### src/rtl/hs_pkg.sv
// Shared types and helpers for the multi-channel req/ack/retry handshake controller.
package hs_pkg;

    typedef enum logic [1:0] {
        StIdle,
        StAck,
        StBusy,
        StBackoff
    } hs_state_e;

    // Counter width for values 0..n-1, never narrower than one bit.
    function automatic int unsigned clog2w(input int unsigned n);
        return (n < 2) ? 1 : $clog2(n);
    endfunction

endpackage

### src/rtl/rr_arb.sv
// Combinational round-robin arbiter: first set request bit at or after ptr, wrapping.
module rr_arb #(
    parameter int unsigned NCH = 4
) (
    input  logic [NCH-1:0]         req,
    input  logic [$clog2(NCH)-1:0] ptr,
    output logic                   valid,
    output logic [$clog2(NCH)-1:0] idx
);

    localparam int unsigned IW = $clog2(NCH);

    always_comb begin
        int unsigned j;
        valid = 1'b0;
        idx   = '0;
        j     = 0;
        for (int unsigned i = 0; i < NCH; i++) begin
            j = 32'(ptr) + i;
            if (j >= NCH) begin
                j = j - NCH;
            end
            if (!valid && req[IW'(j)]) begin
                valid = 1'b1;
                idx   = IW'(j);
            end
        end
    end

endmodule

### src/rtl/mc_hs_retry_ctrl.sv
// Multi-channel handshake controller: round-robin grant, busy until endtx,
// bounded retry with backoff, retry-limit and busy-timeout aborts.
module mc_hs_retry_ctrl
    import hs_pkg::*;
#(
    parameter int unsigned NCH         = 4,
    parameter int unsigned MAX_RETRY   = 3,
    parameter int unsigned BACKOFF_CYC = 2,
    parameter int unsigned TIMEOUT     = 32
) (
    input  logic                   clk,
    input  logic                   rst,
    input  logic [NCH-1:0]         req,
    input  logic                   retry,
    input  logic                   endtx,
    output logic [NCH-1:0]         ack,
    output logic                   busy,
    output logic [$clog2(NCH)-1:0] gnt_id,
    output logic                   err_retry,
    output logic                   err_tout
);

    localparam int unsigned IW = $clog2(NCH);
    localparam int unsigned RW = clog2w(MAX_RETRY + 1);
    localparam int unsigned TW = clog2w(TIMEOUT);
    localparam int unsigned BW = clog2w(BACKOFF_CYC);

    hs_state_e      state_q, state_d;
    logic [IW-1:0]  gnt_q, gnt_d;
    logic [IW-1:0]  ptr_q, ptr_d;
    logic [RW-1:0]  rcnt_q, rcnt_d;
    logic [TW-1:0]  tmr_q, tmr_d;
    logic [BW-1:0]  bo_q, bo_d;
    logic [NCH-1:0] ack_q, ack_d;
    logic           busy_q, busy_d;
    logic           err_retry_q, err_retry_d;
    logic           err_tout_q, err_tout_d;

    logic           arb_valid;
    logic [IW-1:0]  arb_idx;
    logic [IW-1:0]  ptr_adv;

    rr_arb #(
        .NCH(NCH)
    ) u_arb (
        .req  (req),
        .ptr  (ptr_q),
        .valid(arb_valid),
        .idx  (arb_idx)
    );

    // Priority moves to the channel after the one just served.
    always_comb begin
        ptr_adv = (gnt_q == IW'(NCH - 1)) ? '0 : gnt_q + IW'(1);
    end

    always_comb begin
        state_d     = state_q;
        gnt_d       = gnt_q;
        ptr_d       = ptr_q;
        rcnt_d      = rcnt_q;
        tmr_d       = tmr_q;
        bo_d        = bo_q;
        err_retry_d = 1'b0;
        err_tout_d  = 1'b0;

        unique case (state_q)
            StIdle: begin
                if (arb_valid) begin
                    gnt_d   = arb_idx;
                    state_d = StAck;
                end
            end
            StAck: begin
                tmr_d   = '0;
                state_d = StBusy;
            end
            StBusy: begin
                tmr_d = tmr_q + TW'(1);
                if (endtx) begin
                    state_d = StIdle;
                    ptr_d   = ptr_adv;
                    rcnt_d  = '0;
                end else if (retry && (rcnt_q < RW'(MAX_RETRY))) begin
                    rcnt_d  = rcnt_q + RW'(1);
                    bo_d    = '0;
                    state_d = StBackoff;
                end else if (retry) begin
                    err_retry_d = 1'b1;
                    state_d     = StIdle;
                    ptr_d       = ptr_adv;
                    rcnt_d      = '0;
                end else if (tmr_q == TW'(TIMEOUT - 1)) begin
                    err_tout_d = 1'b1;
                    state_d    = StIdle;
                    ptr_d      = ptr_adv;
                    rcnt_d     = '0;
                end
            end
            StBackoff: begin
                bo_d = bo_q + BW'(1);
                if (bo_q == BW'(BACKOFF_CYC - 1)) begin
                    // Retries stay with the same channel; no re-arbitration.
                    if (req[gnt_q]) begin
                        state_d = StAck;
                    end else begin
                        state_d = StIdle;
                        ptr_d   = ptr_adv;
                        rcnt_d  = '0;
                    end
                end
            end
        endcase

        ack_d  = (state_d == StAck) ? ({{(NCH - 1){1'b0}}, 1'b1} << gnt_d) : '0;
        busy_d = (state_d == StBusy);
    end

    always_ff @(posedge clk) begin
        if (rst) begin
            state_q     <= StIdle;
            gnt_q       <= '0;
            ptr_q       <= '0;
            rcnt_q      <= '0;
            tmr_q       <= '0;
            bo_q        <= '0;
            ack_q       <= '0;
            busy_q      <= 1'b0;
            err_retry_q <= 1'b0;
            err_tout_q  <= 1'b0;
        end else begin
            state_q     <= state_d;
            gnt_q       <= gnt_d;
            ptr_q       <= ptr_d;
            rcnt_q      <= rcnt_d;
            tmr_q       <= tmr_d;
            bo_q        <= bo_d;
            ack_q       <= ack_d;
            busy_q      <= busy_d;
            err_retry_q <= err_retry_d;
            err_tout_q  <= err_tout_d;
        end
    end

    assign ack       = ack_q;
    assign busy      = busy_q;
    assign gnt_id    = gnt_q;
    assign err_retry = err_retry_q;
    assign err_tout  = err_tout_q;

endmodule

### config.mk
export PLATFORM = ihp-sg13g2
export DESIGN_NAME = mc_hs_retry_ctrl
export DESIGN_NICKNAME = d
export VERILOG_FILES = /design/src/rtl/hs_pkg.sv /design/src/rtl/rr_arb.sv /design/src/rtl/mc_hs_retry_ctrl.sv
export SDC_FILE = /design/constraint.sdc
export NUM_CORES = 1
export LEC_CHECK = 0
export BUFFER_PORTS_ARGS = -buffer_cell sg13g2_buf_2
export CAP_MARGIN = 20
export CORE_AREA = 18 18 81 84
export CTS_CLUSTER_DIAMETER = 120
export CTS_CLUSTER_SIZE = 7
export DETAILED_ROUTE_END_ITERATION = 7
export DIE_AREA = 0 0 99 102
export HOLD_SLACK_MARGIN = 0.1
export PLACE_DENSITY = 0.78
export SLEW_MARGIN = 20
export SYNTH_ARGS = -nofsm -noshare
export SYNTH_HDL_FRONTEND = slang
export SYNTH_SLANG_ARGS = --single-unit
### constraint.sdc
create_clock -name clk -period 2.24 [get_ports clk]
set_input_delay 0.224 -clock clk [delete_from_list [all_inputs] [get_ports clk]]
set_output_delay 0.224 -clock clk [all_outputs]
set_load 0.02 [all_outputs]
==> results of run 1 <==
## Yosys cell counts
cell type,instances
dfrbpq_1,21
nand2_1,14
o21ai_1,3
xnor2_1,1
a21oi_1,12
nand2b_1,9
a22oi_1,1
and2_1,2
buf_4,1
nor2_1,7
xor2_1,1
nand4_1,5
nor2b_1,5
inv_1,7
tiehi,1
buf_1,3
nand3_1,10
nor4_1,3
and3_1,8
a21o_1,5
or2_1,5
nand3b_1,3
nor3_1,10
a221oi_1,3
## worst max-delay path, stage by stage, from the launching register on
cell and delay (ns):
dfrbpq_1 0.21, buf_1 0.14, buf_1 0.18, nand2b_1 0.16, nand3b_1 0.22, nand2b_1 0.12
a221oi_1 0.10, and3_1 0.13
## area by class of cell
type	count	area, um^2	share of cell area
multi-input cells	107	1030	0.413
flip-flops and latches	21	1030	0.411
repair buffers	22	189	0.0754
tie cells	21	152	0.0609
clock buffers	5	45.4	0.0181
inverters	7	38.1	0.0152
clock inverters	3	16.3	0.00652
## cells in the final DEF (no fill, tap or decap)
master	instances
xor2_1	1
nor2_1	7
and2_1	2
nor4_1	3
nand4_1	5
a221oi_1	3
nand3b_1	3
nor3_1	10
buf_1	6
o21ai_1	3
nand3_1	10
a22oi_1	1
nor2b_1	5
buf_2	21
xnor2_1	1
tiehi	21
or2_1	5
dfrbpq_1	21
a21o_1	5
nand2b_1	9
inv_1	10
nand2_1	14
and3_1	8
a21oi_1	12
## path summary, 6_finish.rpt
kind              cells past startpoint  startpoint  slack (ns)   endpoint
hold / removal                        2         rst        0.19  gnt_id[0]
hold reg to reg                       2   rcnt_q[1]        0.33  rcnt_q[1]
setup reg to reg                      7  state_q[1]        0.88     ack[1]
setup / recovery                      7  state_q[1]        0.88     ack[1]
## power groups by stage
stage	logic, mW	clock network [mW]	registers [mW]
2_1_floorplan	0.0668	0	0.553
3_3_place_gp	0.0964	0	0.552
3_5_place_dp	0.0991	0	0.552
4_1_cts	0.0996	0.133	0.542
5_1_grt	0.112	0.151	0.543
6_report	0.0998	0.129	0.543
## flip-flops by register name, indices dropped and copies added (netlist names), 2 cells and up
signal / cells
ack: 4
gnt_id: 2
ptr_q: 2
rcnt_q: 2
state_q: 2
tmr_q: 5
## cell families after synthesis
kind of cell	Yosys count	synth area share
buffers and inverters	11	0.0347
other	1	0.00338
XOR/XNOR	2	0.0135
AO/OA/AOI/OAI	24	0.118
flip-flops	21	0.480
AND/OR/NAND/NOR	81	0.350
## routing by layer
metal,vias to the layer above,global-route usage,wire length (um)
Metal2,471,0.136,1940
Metal3,17,0.0766,1500
Metal1,579,-,-
Metal4,0,0,72
Metal5,-,0,0
==> summary.md, run 1 <==
| Metric | Value |
|---|---|
| Status | `completed` |
| PwrDens | `308 nW/um^2` |
| Row cnt | `17` |
| Initial antenna violation count | `0` |
| Max-slew headroom | `0.894` |
| H-tree Lvls | `2` |
| Seq/Total Area, Yosys | `0.480` |
| Cell-internal power | `0.618 mW` |
| Diode count | `0` |
| WL per Instance | `18.9 um` |
| Max rail drop VDD | `1.83 mV` |
| Layout fillers | `221` |
| F_max | `0.737 GHz` |
| Iteration-0 DRC Markers | `34` |
| Drt pass-1 iters | `4` |
| DIE HEIGHT | `102 um` |
| TritonCTS clock tree | `done` |
| Startpoint class of the critical path | `register` |
| Global-route usage over all layers | `0.0517` |
| Final Power | `0.772 mW` |
| CTS max path bufs | `2` |
| Top cells by area, synth | `dfrbpq_1 48%, a21oi_1 5.1%, nand2_1 4.7%` |
| WP data required | `2.33 ns` |
| Root Driver | `buf_2` |
| Slew at the pin closest to its max-slew limit | `0.266 ns` |
| # setup viols final | `0` |
| Clock power frac | `0.167` |
| Post-CTS sizing | `0` |
| Fraction of layout cells with a size suffix above 1 | `0.113` |
| Share of the synthesized area in the top cell type | `0.480` |
| Via count | `1067` |
| Fin util | `0.624` |
| Comb pwr share | `0.129` |
| # DRC | `0` |
| Largest net degree at the start of global routing | `9` |
| Final period utilization | `0.606` |
| Yosys warning count | `1` |
| GR Overflow Total | `0` |
| WL final | `3510 um` |
| Core area | `4010 um^2` |
| Placed cell count | `178` |
| RSZ-0062 raised after global routing | `false` |
| Design area | `2500 um^2` |
| Tap cells | `0` |
| Worst setup EP type | `register` |
| Layout Cells excl Fill | `186` |
| PortBufs | `16` |
| Num CTS Buffers | `5` |
| Sw Ratio | `0.199` |
| Max Slew Vio Count | `0` |
| Seq pwr share | `0.703` |
| Clock latency on the worst-skew pair | `0.20 ns` |
| Min Hold Slack | `0.193 ns` |
| Nets | `193` |
| Vias/cell | `5.74` |
| Min-Delay Path Class | `in2reg` |
| GPL Wtd Cong | `0.468` |
| CP Max Fanout | `8` |
| Mean post-synth cell area | `15.3 um^2` |
| Synth area leader | `dfrbpq_1` |
| Dpl hpwl | `2880 um` |
| Die Wd | `99 um` |
| Syn Inst Count | `140` |
| CP Class | `reg2reg` |
| Final clock skew | `0.00411 ns` |
| Pins over their fanout limit | `0` |
| Pleak | `102 nW` |
| Post-CTS Repair Setup Buffers | `0` |
| Sw power | `0.154 mW` |
| Synthesized area | `2140 um^2` |
| P&R area growth vs syn | `16.8%` |
| First-pass GRT wire length | `5650 um` |
| Hold buffer count at cts | `0` |
| Flop and latch count out of synthesis | `21` |
| Count of different cell masters after synthesis | `24` |
| Boundary pin count | `17` |
| Cell area after placement | `2440 um^2` |
| Fin. Hold Viols | `0` |
| Vias in the first global route | `983` |
| Pre-CTS WS | `0.910 ns` |
| CTS Sinks | `21` |
| Final setup TNS | `0 ns` |
| Initial core utilization | `0.535` |
| Max Cap Viol | `0` |
| Setup ws final | `0.883 ns` |
| Post-route ant nets | `0` |
| CTS clk-pin slew, worst paths | `0.06 ns` |
| Die Footprint | `10100 um^2` |
| Worst EP arrival | `1.45 ns` |
| Minimum clock period | `1.36 ns` |
Power figures use the tool's default switching activity.
==> run 2: changes to the inputs <==
- CORE_AREA: 18 18 81 84 -> not set
- CORE_UTILIZATION: not set -> 51
- DIE_AREA: 0 0 99 102 -> not set
- PLACE_DENSITY: 0.78 -> 0.76
- clock period: 2.24 -> 1.24 ns (I/O delays scaled with it)
==> summary.md, run 2 (synthesis results as in run 1) <==
| Metric | Value |
|---|---|
| # setup viols final | `0 (unchanged)` |
| Setup ws final | `0.0859 ns (-0.797 ns)` |
| CTS clk-pin slew, worst paths | `0.08 ns (+0.02 ns)` |
| Worst EP arrival | `1.24 ns (-0.21 ns)` |
| First-pass GRT wire length | `6190 um (+9.6%)` |
| Hold path start | `endtx` |
| P&R area growth vs syn | `19.6%` |
| Dpl hpwl | `3080 um (+7.0%)` |
| R2R setup slack | `0.09 ns (-0.80 ns)` |
| Layout Cells excl Fill | `193 (+3.8%)` |
| TritonCTS clock tree | `done` |
| Fin. Hold Viols | `0 (unchanged)` |
| CP Max Fanout | `8 (unchanged)` |
| Max layer used | `Metal4` |
| CTS max path bufs | `2 (unchanged)` |
| Placed cell count | `183 (+2.8%)` |
| Minimum clock period | `1.15 ns (-0.203 ns)` |
| Pins over their fanout limit | `0 (unchanged)` |
| WHS Endpoint | `err_tout` |
| Pleak | `90.4 nW (-11%)` |
| Initial core utilization | `0.551 (+0.0165)` |
| Iteration-0 DRC Markers | `73 (+110%)` |
| Multi-input gate area | `1030 um^2 (unchanged)` |
| Routed length on Metal3 | `1720 um (+15%)` |
| RR Startpoint | `gnt_id[0]` |
| Max FFs per register | `5 (unchanged)` |
| Top reg by flops | `tmr_q` |
| Cell-internal power | `1.12 mW (+82%)` |
| WL Metal2 | `2090 um (+8.0%)` |
| GR Overflow Total | `0 (unchanged)` |
| Post-route ant nets | `0 (unchanged)` |
| GPL Wtd Cong | `0.509 (+8.9%)` |
| DIE HEIGHT | `99.8 um (-2.1%)` |
| Max-slew headroom | `0.922 (+0.0285)` |
| R2r endpoint | `ack[1]` |
| Nets | `200 (+3.6%)` |
| Clock power frac | `0.171 (+0.004)` |
| Seq pwr share | `0.690 (-0.013)` |
| Post-CTS sizing | `0 (unchanged)` |
| Vias in the first global route | `1075 (+9.4%)` |
| WP data required | `1.33 ns (-1.00 ns)` |
| Root Driver | `buf_2` |
| Die Footprint | `9970 um^2 (-1.3%)` |
| Slew at the pin closest to its max-slew limit | `0.195 ns (-0.0714 ns)` |
| Global-route usage over all layers | `0.0578 (+0.00605)` |
| Pre-CTS WS | `0.0701 ns (-0.840 ns)` |
| F_max | `0.866 GHz (+18%)` |
| # DRC | `0 (unchanged)` |
| Final period utilization | `0.931 (+0.325)` |
| Fraction of layout cells with a size suffix above 1 | `0.114 (+0.00109)` |
| PortBufs | `16 (unchanged)` |
| Comb pwr share | `0.139 (+0.010)` |
| Final setup TNS | `0 ns (unchanged)` |
| Status | `completed` |
| Tap cells | `0 (unchanged)` |
| Register area | `1030 um^2 (unchanged)` |
| Max Cap Viol | `0 (unchanged)` |
| Num CTS Buffers | `5 (unchanged)` |
| PwrDens | `553 nW/um^2 (+79%)` |
| CP Class | `reg2reg` |
| Highest-count cells in the layout ignoring fill and taps | `22 x buf_2, 21 x dfrbpq_1, 21 x tiehi` |
| Sw power | `0.295 mW (+92%)` |
| Final Power | `1.42 mW (+84%)` |
| Boundary pin count | `17 (unchanged)` |
| CTS Sinks | `21 (unchanged)` |
| Final clock skew | `0.0186 ns (+0.0145 ns)` |
| Initial antenna violation count | `0 (unchanged)` |
| Vias/cell | `5.92 (+3.1%)` |
| Sw Ratio | `0.208 (+0.00906)` |
| Row cnt | `16 (-1)` |
| Die Wd | `99.8 um (+0.85%)` |
| Startpoint class of the critical path | `register` |
| WL per Instance | `20.5 um (+8.5%)` |
| WL final | `3950 um (+13%)` |
| Clock latency on the worst-skew pair | `0.20 ns (about the same)` |
| Largest net degree at the start of global routing | `9 (unchanged)` |
| Max Slew Vio Count | `0 (unchanged)` |
| Metal4 routed WL | `143 um (+99%)` |
| Commonest non-fill, non-tap cell in the layout | `buf_2` |
| H-tree Lvls | `2 (unchanged)` |
| Diode count | `0 (unchanged)` |
| Min-Delay Path Class | `in2reg` |
| Via count | `1142 (+7.0%)` |
| Worst setup EP type | `register` |
| Layout fillers | `212 (-4.1%)` |
| Worst Reg2Reg Path Length in Cells | `6 (-1)` |
| Core area | `3890 um^2 (-3.0%)` |
| Drt pass-1 iters | `4 (unchanged)` |
| Hold path depth | `3 (+1)` |
| RSZ-0062 raised after global routing | `false` |
| Max rail drop VDD | `5.02 mV (+170%)` |
-- run 2: cell types whose count changed in the layout (fill, tap and decap cells not counted) --
cell,before,now
dlygate4sd3_1,0,1
buf_1,6,11
buf_2,21,22
-- run 2: worst max-delay path by stage --
stage             end  startpoint  slack, ns  depth (start not counted)
2_1_floorplan  ack[0]   gnt_id[0]       0.15                          5
3_5_place_dp   ack[1]   gnt_id[0]       0.07                          5
3_3_place_gp   ack[3]   gnt_id[0]       0.13                          5
4_1_cts        ack[1]   gnt_id[0]       0.05                          5
6_report       ack[1]   gnt_id[0]       0.09                          6
5_1_grt        ack[1]  state_q[1]      0.003                          7
-- run 2: power by group through the flow --
| stage | Sequential, mW | Clock, mW | Combinational, mW |
|---|---|---|---|
| detailed placement | 0.997 | 0 | 0.188 |
| global placement | 0.994 | 0 | 0.185 |
| CTS | 0.978 | 0.247 | 0.191 |
| finish | 0.978 | 0.243 | 0.197 |
| global route | 0.980 | 0.276 | 0.217 |
| floorplan | 0.999 | 0 | 0.121 |
-- run 2: critical path, cell delays in order (launching register included) --
cell      delay [ns]
dfrbpq_1        0.25
nand2b_1        0.11
nand4_1         0.06
nand4_1         0.18
a221oi_1        0.18
buf_2           0.12
and3_1          0.14
-- run 2: final cells by class --
type / count / area share
clock inverter: 3 / 0.00636
inverter: 7 / 0.0149
timing repair buffer: 29 / 0.0976
tie: 21 / 0.0594
sequential: 21 / 0.401
multi-input combinational: 107 / 0.403
clock buffer: 5 / 0.0177
-- run 2: timing repair --
item,4_1_cts,5_1_grt
setup endpoints to repair,0,4
endpoints found under the hold margin,2,0
hold buffers,1,0
setup buffers,0,1
-- run 2: through the flow --
step,util,hold WS (ns),instance area (um^2)
2_1_floorplan,-,0.182,2290
3_3_place_gp,0.637,0.299,2480
4_1_cts,0.657,0.144,2560
6_report,0.660,0.152,2570
5_1_grt,0.660,0.147,2570
3_5_place_dp,0.637,0.302,2480
-- run 2: routing by layer --
| metal | vias to the layer above | global-route usage |
|---|---|---|
| Metal5 | - | 0 |
| Metal3 | 42 | 0.0889 |
| Metal1 | 592 | - |
| Metal2 | 508 | 0.150 |
| Metal4 | 0 | 0 |
==> run 3: changes to the inputs <==
==> constraint.sdc (replaced) <==
create_clock -name clk -period 1.24 [get_ports clk]
set_input_delay 0.186 -clock clk [delete_from_list [all_inputs] [get_ports clk]]
set_output_delay 0.186 -clock clk [all_outputs]
set_load 0.02 [all_outputs]
==> summary.md, run 3 (synthesis results as in run 1) <==
| Metric | Value |
|---|---|
| Final clock skew | `0.0139 ns (-0.00473 ns)` |
| Initial core utilization | `0.551 (unchanged)` |
| Max Cap Viol | `0 (unchanged)` |
| Dpl hpwl | `2990 um (-3.2%)` |
| Largest net degree at the start of global routing | `9 (unchanged)` |
| PwrDens | `555 nW/um^2 (+0.45%)` |
| WL per Instance | `19.8 um (-3.3%)` |
| Initial antenna violation count | `0 (unchanged)` |
| H-tree Lvls | `2 (unchanged)` |
| Startpoint class of the critical path | `register` |
| Register area | `1030 um^2 (+0.35%)` |
| Drt pass-1 iters | `4 (unchanged)` |
| Design area | `2550 um^2 (-0.42%)` |
| Vias in the first global route | `1117 (+3.9%)` |
| Final period utilization | `0.901 (-0.0298)` |
| WL Metal2 | `2030 um (-2.9%)` |
| Clock latency on the worst-skew pair | `0.21 ns (about the same)` |
| Metal4 routed WL | `74 um (-48%)` |
| Max Slew Vio Count | `0 (unchanged)` |
| Hold path depth | `3 (unchanged)` |
| Fraction of layout cells with a size suffix above 1 | `0.130 (+0.0162)` |
| Routing usage on Metal4 | `0 (unchanged)` |
| Vias/cell | `5.72 (-3.3%)` |
| WP data required | `1.33 ns (about the same)` |
| Core area | `3890 um^2 (unchanged)` |
| # DRC | `0 (unchanged)` |
| Highest-count cells in the layout ignoring fill and taps | `23 x buf_2, 21 x tiehi, 19 x dfrbpq_1` |
| WL final | `3800 um (-3.8%)` |
| P&R area growth vs syn | `19.1%` |
| Minimum clock period | `1.12 ns (-0.0369 ns)` |
| GRT Metal2 Usage | `0.145 (-0.00451)` |
| Final setup TNS | `0 ns (unchanged)` |
| First-pass GRT wire length | `6240 um (+0.81%)` |
| GR peak layer | `Metal2` |
| Status | `completed` |
| CP Class | `reg2reg` |
| RSZ-0062 raised after global routing | `false` |
| Row cnt | `16 (unchanged)` |
| CTS clk-pin slew, worst paths | `0.06 ns (-0.02 ns)` |
| Via count | `1099 (-3.8%)` |
| Max FFs per register | `5 (unchanged)` |
| TritonCTS clock tree | `done` |
| Slew at the pin closest to its max-slew limit | `0.224 ns (+0.0299 ns)` |
| Commonest non-fill, non-tap cell in the layout | `buf_2` |
| PortBufs | `16 (unchanged)` |
| CTS max path bufs | `2 (unchanged)` |
| Max rail drop VDD | `5.17 mV (+3.1%)` |
| Min-Delay Path Class | `in2reg` |
| Multi-input gate area | `1030 um^2 (unchanged)` |
| Pleak | `92.2 nW (+1.9%)` |
| CTS Sinks | `21 (unchanged)` |
| Metal3 Resource Use GR | `0.0954 (+0.00643)` |
| Fin. Hold Viols | `0 (unchanged)` |
| Routed length on Metal3 | `1690 um (-1.3%)` |
| Pins over their fanout limit | `0 (unchanged)` |
| GPL Wtd Cong | `0.508 (-0.31%)` |
| Worst setup EP type | `register` |
| # setup viols final | `0 (unchanged)` |
| Worst Reg2Reg Path Length in Cells | `6 (unchanged)` |
| Die Wd | `99.8 um (unchanged)` |
| Nets | `199 (-0.50%)` |
| F_max | `0.895 GHz (+3.3%)` |
| Tap cells | `0 (unchanged)` |
| Top reg by flops | `tmr_q` |
| Boundary pin count | `17 (unchanged)` |
| Iteration-0 DRC Markers | `78 (+6.8%)` |
| Root Driver | `buf_2` |
| Layout fillers | `209 (-1.4%)` |
| Die Footprint | `9970 um^2 (unchanged)` |
| CP Max Fanout | `6 (-2)` |
| DIE HEIGHT | `99.8 um (unchanged)` |
| Worst EP arrival | `1.20 ns (-0.04 ns)` |
| Cell area after placement | `2480 um^2 (unchanged)` |
| Diode count | `0 (unchanged)` |
| GR Overflow Total | `0 (unchanged)` |
| Post-route ant nets | `0 (unchanged)` |
| Num CTS Buffers | `5 (unchanged)` |
| Hold buffer count at cts | `0 (-1)` |
| Max-slew headroom | `0.910 (-0.0119)` |
| Global-route usage over all layers | `0.0586 (+0.000866)` |
[run 3: cell count changes in the layout (fill, tap and decap cells not counted)]
| cell | previous run | this run |
|---|---|---|
| buf_1 | 11 | 10 |
| dfrbpq_1 | 21 | 19 |
| dlygate4sd3_1 | 1 | 0 |
| dfrbpq_2 | 0 | 2 |
| buf_2 | 22 | 23 |
[run 3: timing repair]
| item | CTS | global route |
|---|---|---|
| endpoints found under the setup margin | 0 | 6 |
| setup buffers | 0 | 1 |
| gates resized for setup | 0 | 3 |
[run 3: power by group]
group | internal [mW] | switching, mW
Clock | 0.0879 | 0.154
Combinational | 0.0796 | 0.116
Sequential | 0.957 | 0.0240
Total | 1.12 | 0.294
[run 3: cell type report]
class	count	area share
Multi-Input combinational cell	107	0.405
Timing Repair Buffer	28	0.0923
Tie cell	21	0.0597
Inverter	7	0.0149
Clock inverter	3	0.00639
Clock buffer	5	0.0178
Sequential cell	21	0.404
[run 3: worst max-delay path, cell delays in order, from the launching register on]
cell and delay [ns]:
dfrbpq_1 0.25, nand2_1 0.12, or2_1 0.14, a21o_1 0.13, a221oi_1 0.13, buf_2 0.13
and3_1 0.12
[run 3: worst paths after layout]
kind | from | to | slack [ns]
worst min-delay path | endtx | err_tout | 0.20
worst max-delay path | tmr_q[1] | ack[0] | 0.12
worst max register to register | tmr_q[1] | ack[0] | 0.12
worst min register to register | rcnt_q[1] | rcnt_q[1] | 0.32
[run 3: stage by stage]
stage	setup slack [ns]	hold WS (ns)	utilization	total power, mW	std cells
final	0.123	0.197	0.657	1.42	192
after global routing	0.0359	0.170	0.657	1.48	192
after CTS	0.0523	0.188	0.653	1.42	191
after detailed placement	0.0705	0.315	0.637	1.19	183
after global placement	0.128	0.310	0.637	1.18	183
after floorplan	0.151	0.244	-	1.12	160
[run 3: layer usage]
layer,up-vias,part of all wire
Metal1,590,-
Metal2,488,0.54
Metal3,21,0.45
Metal4,0,0.019
Metal5,-,0
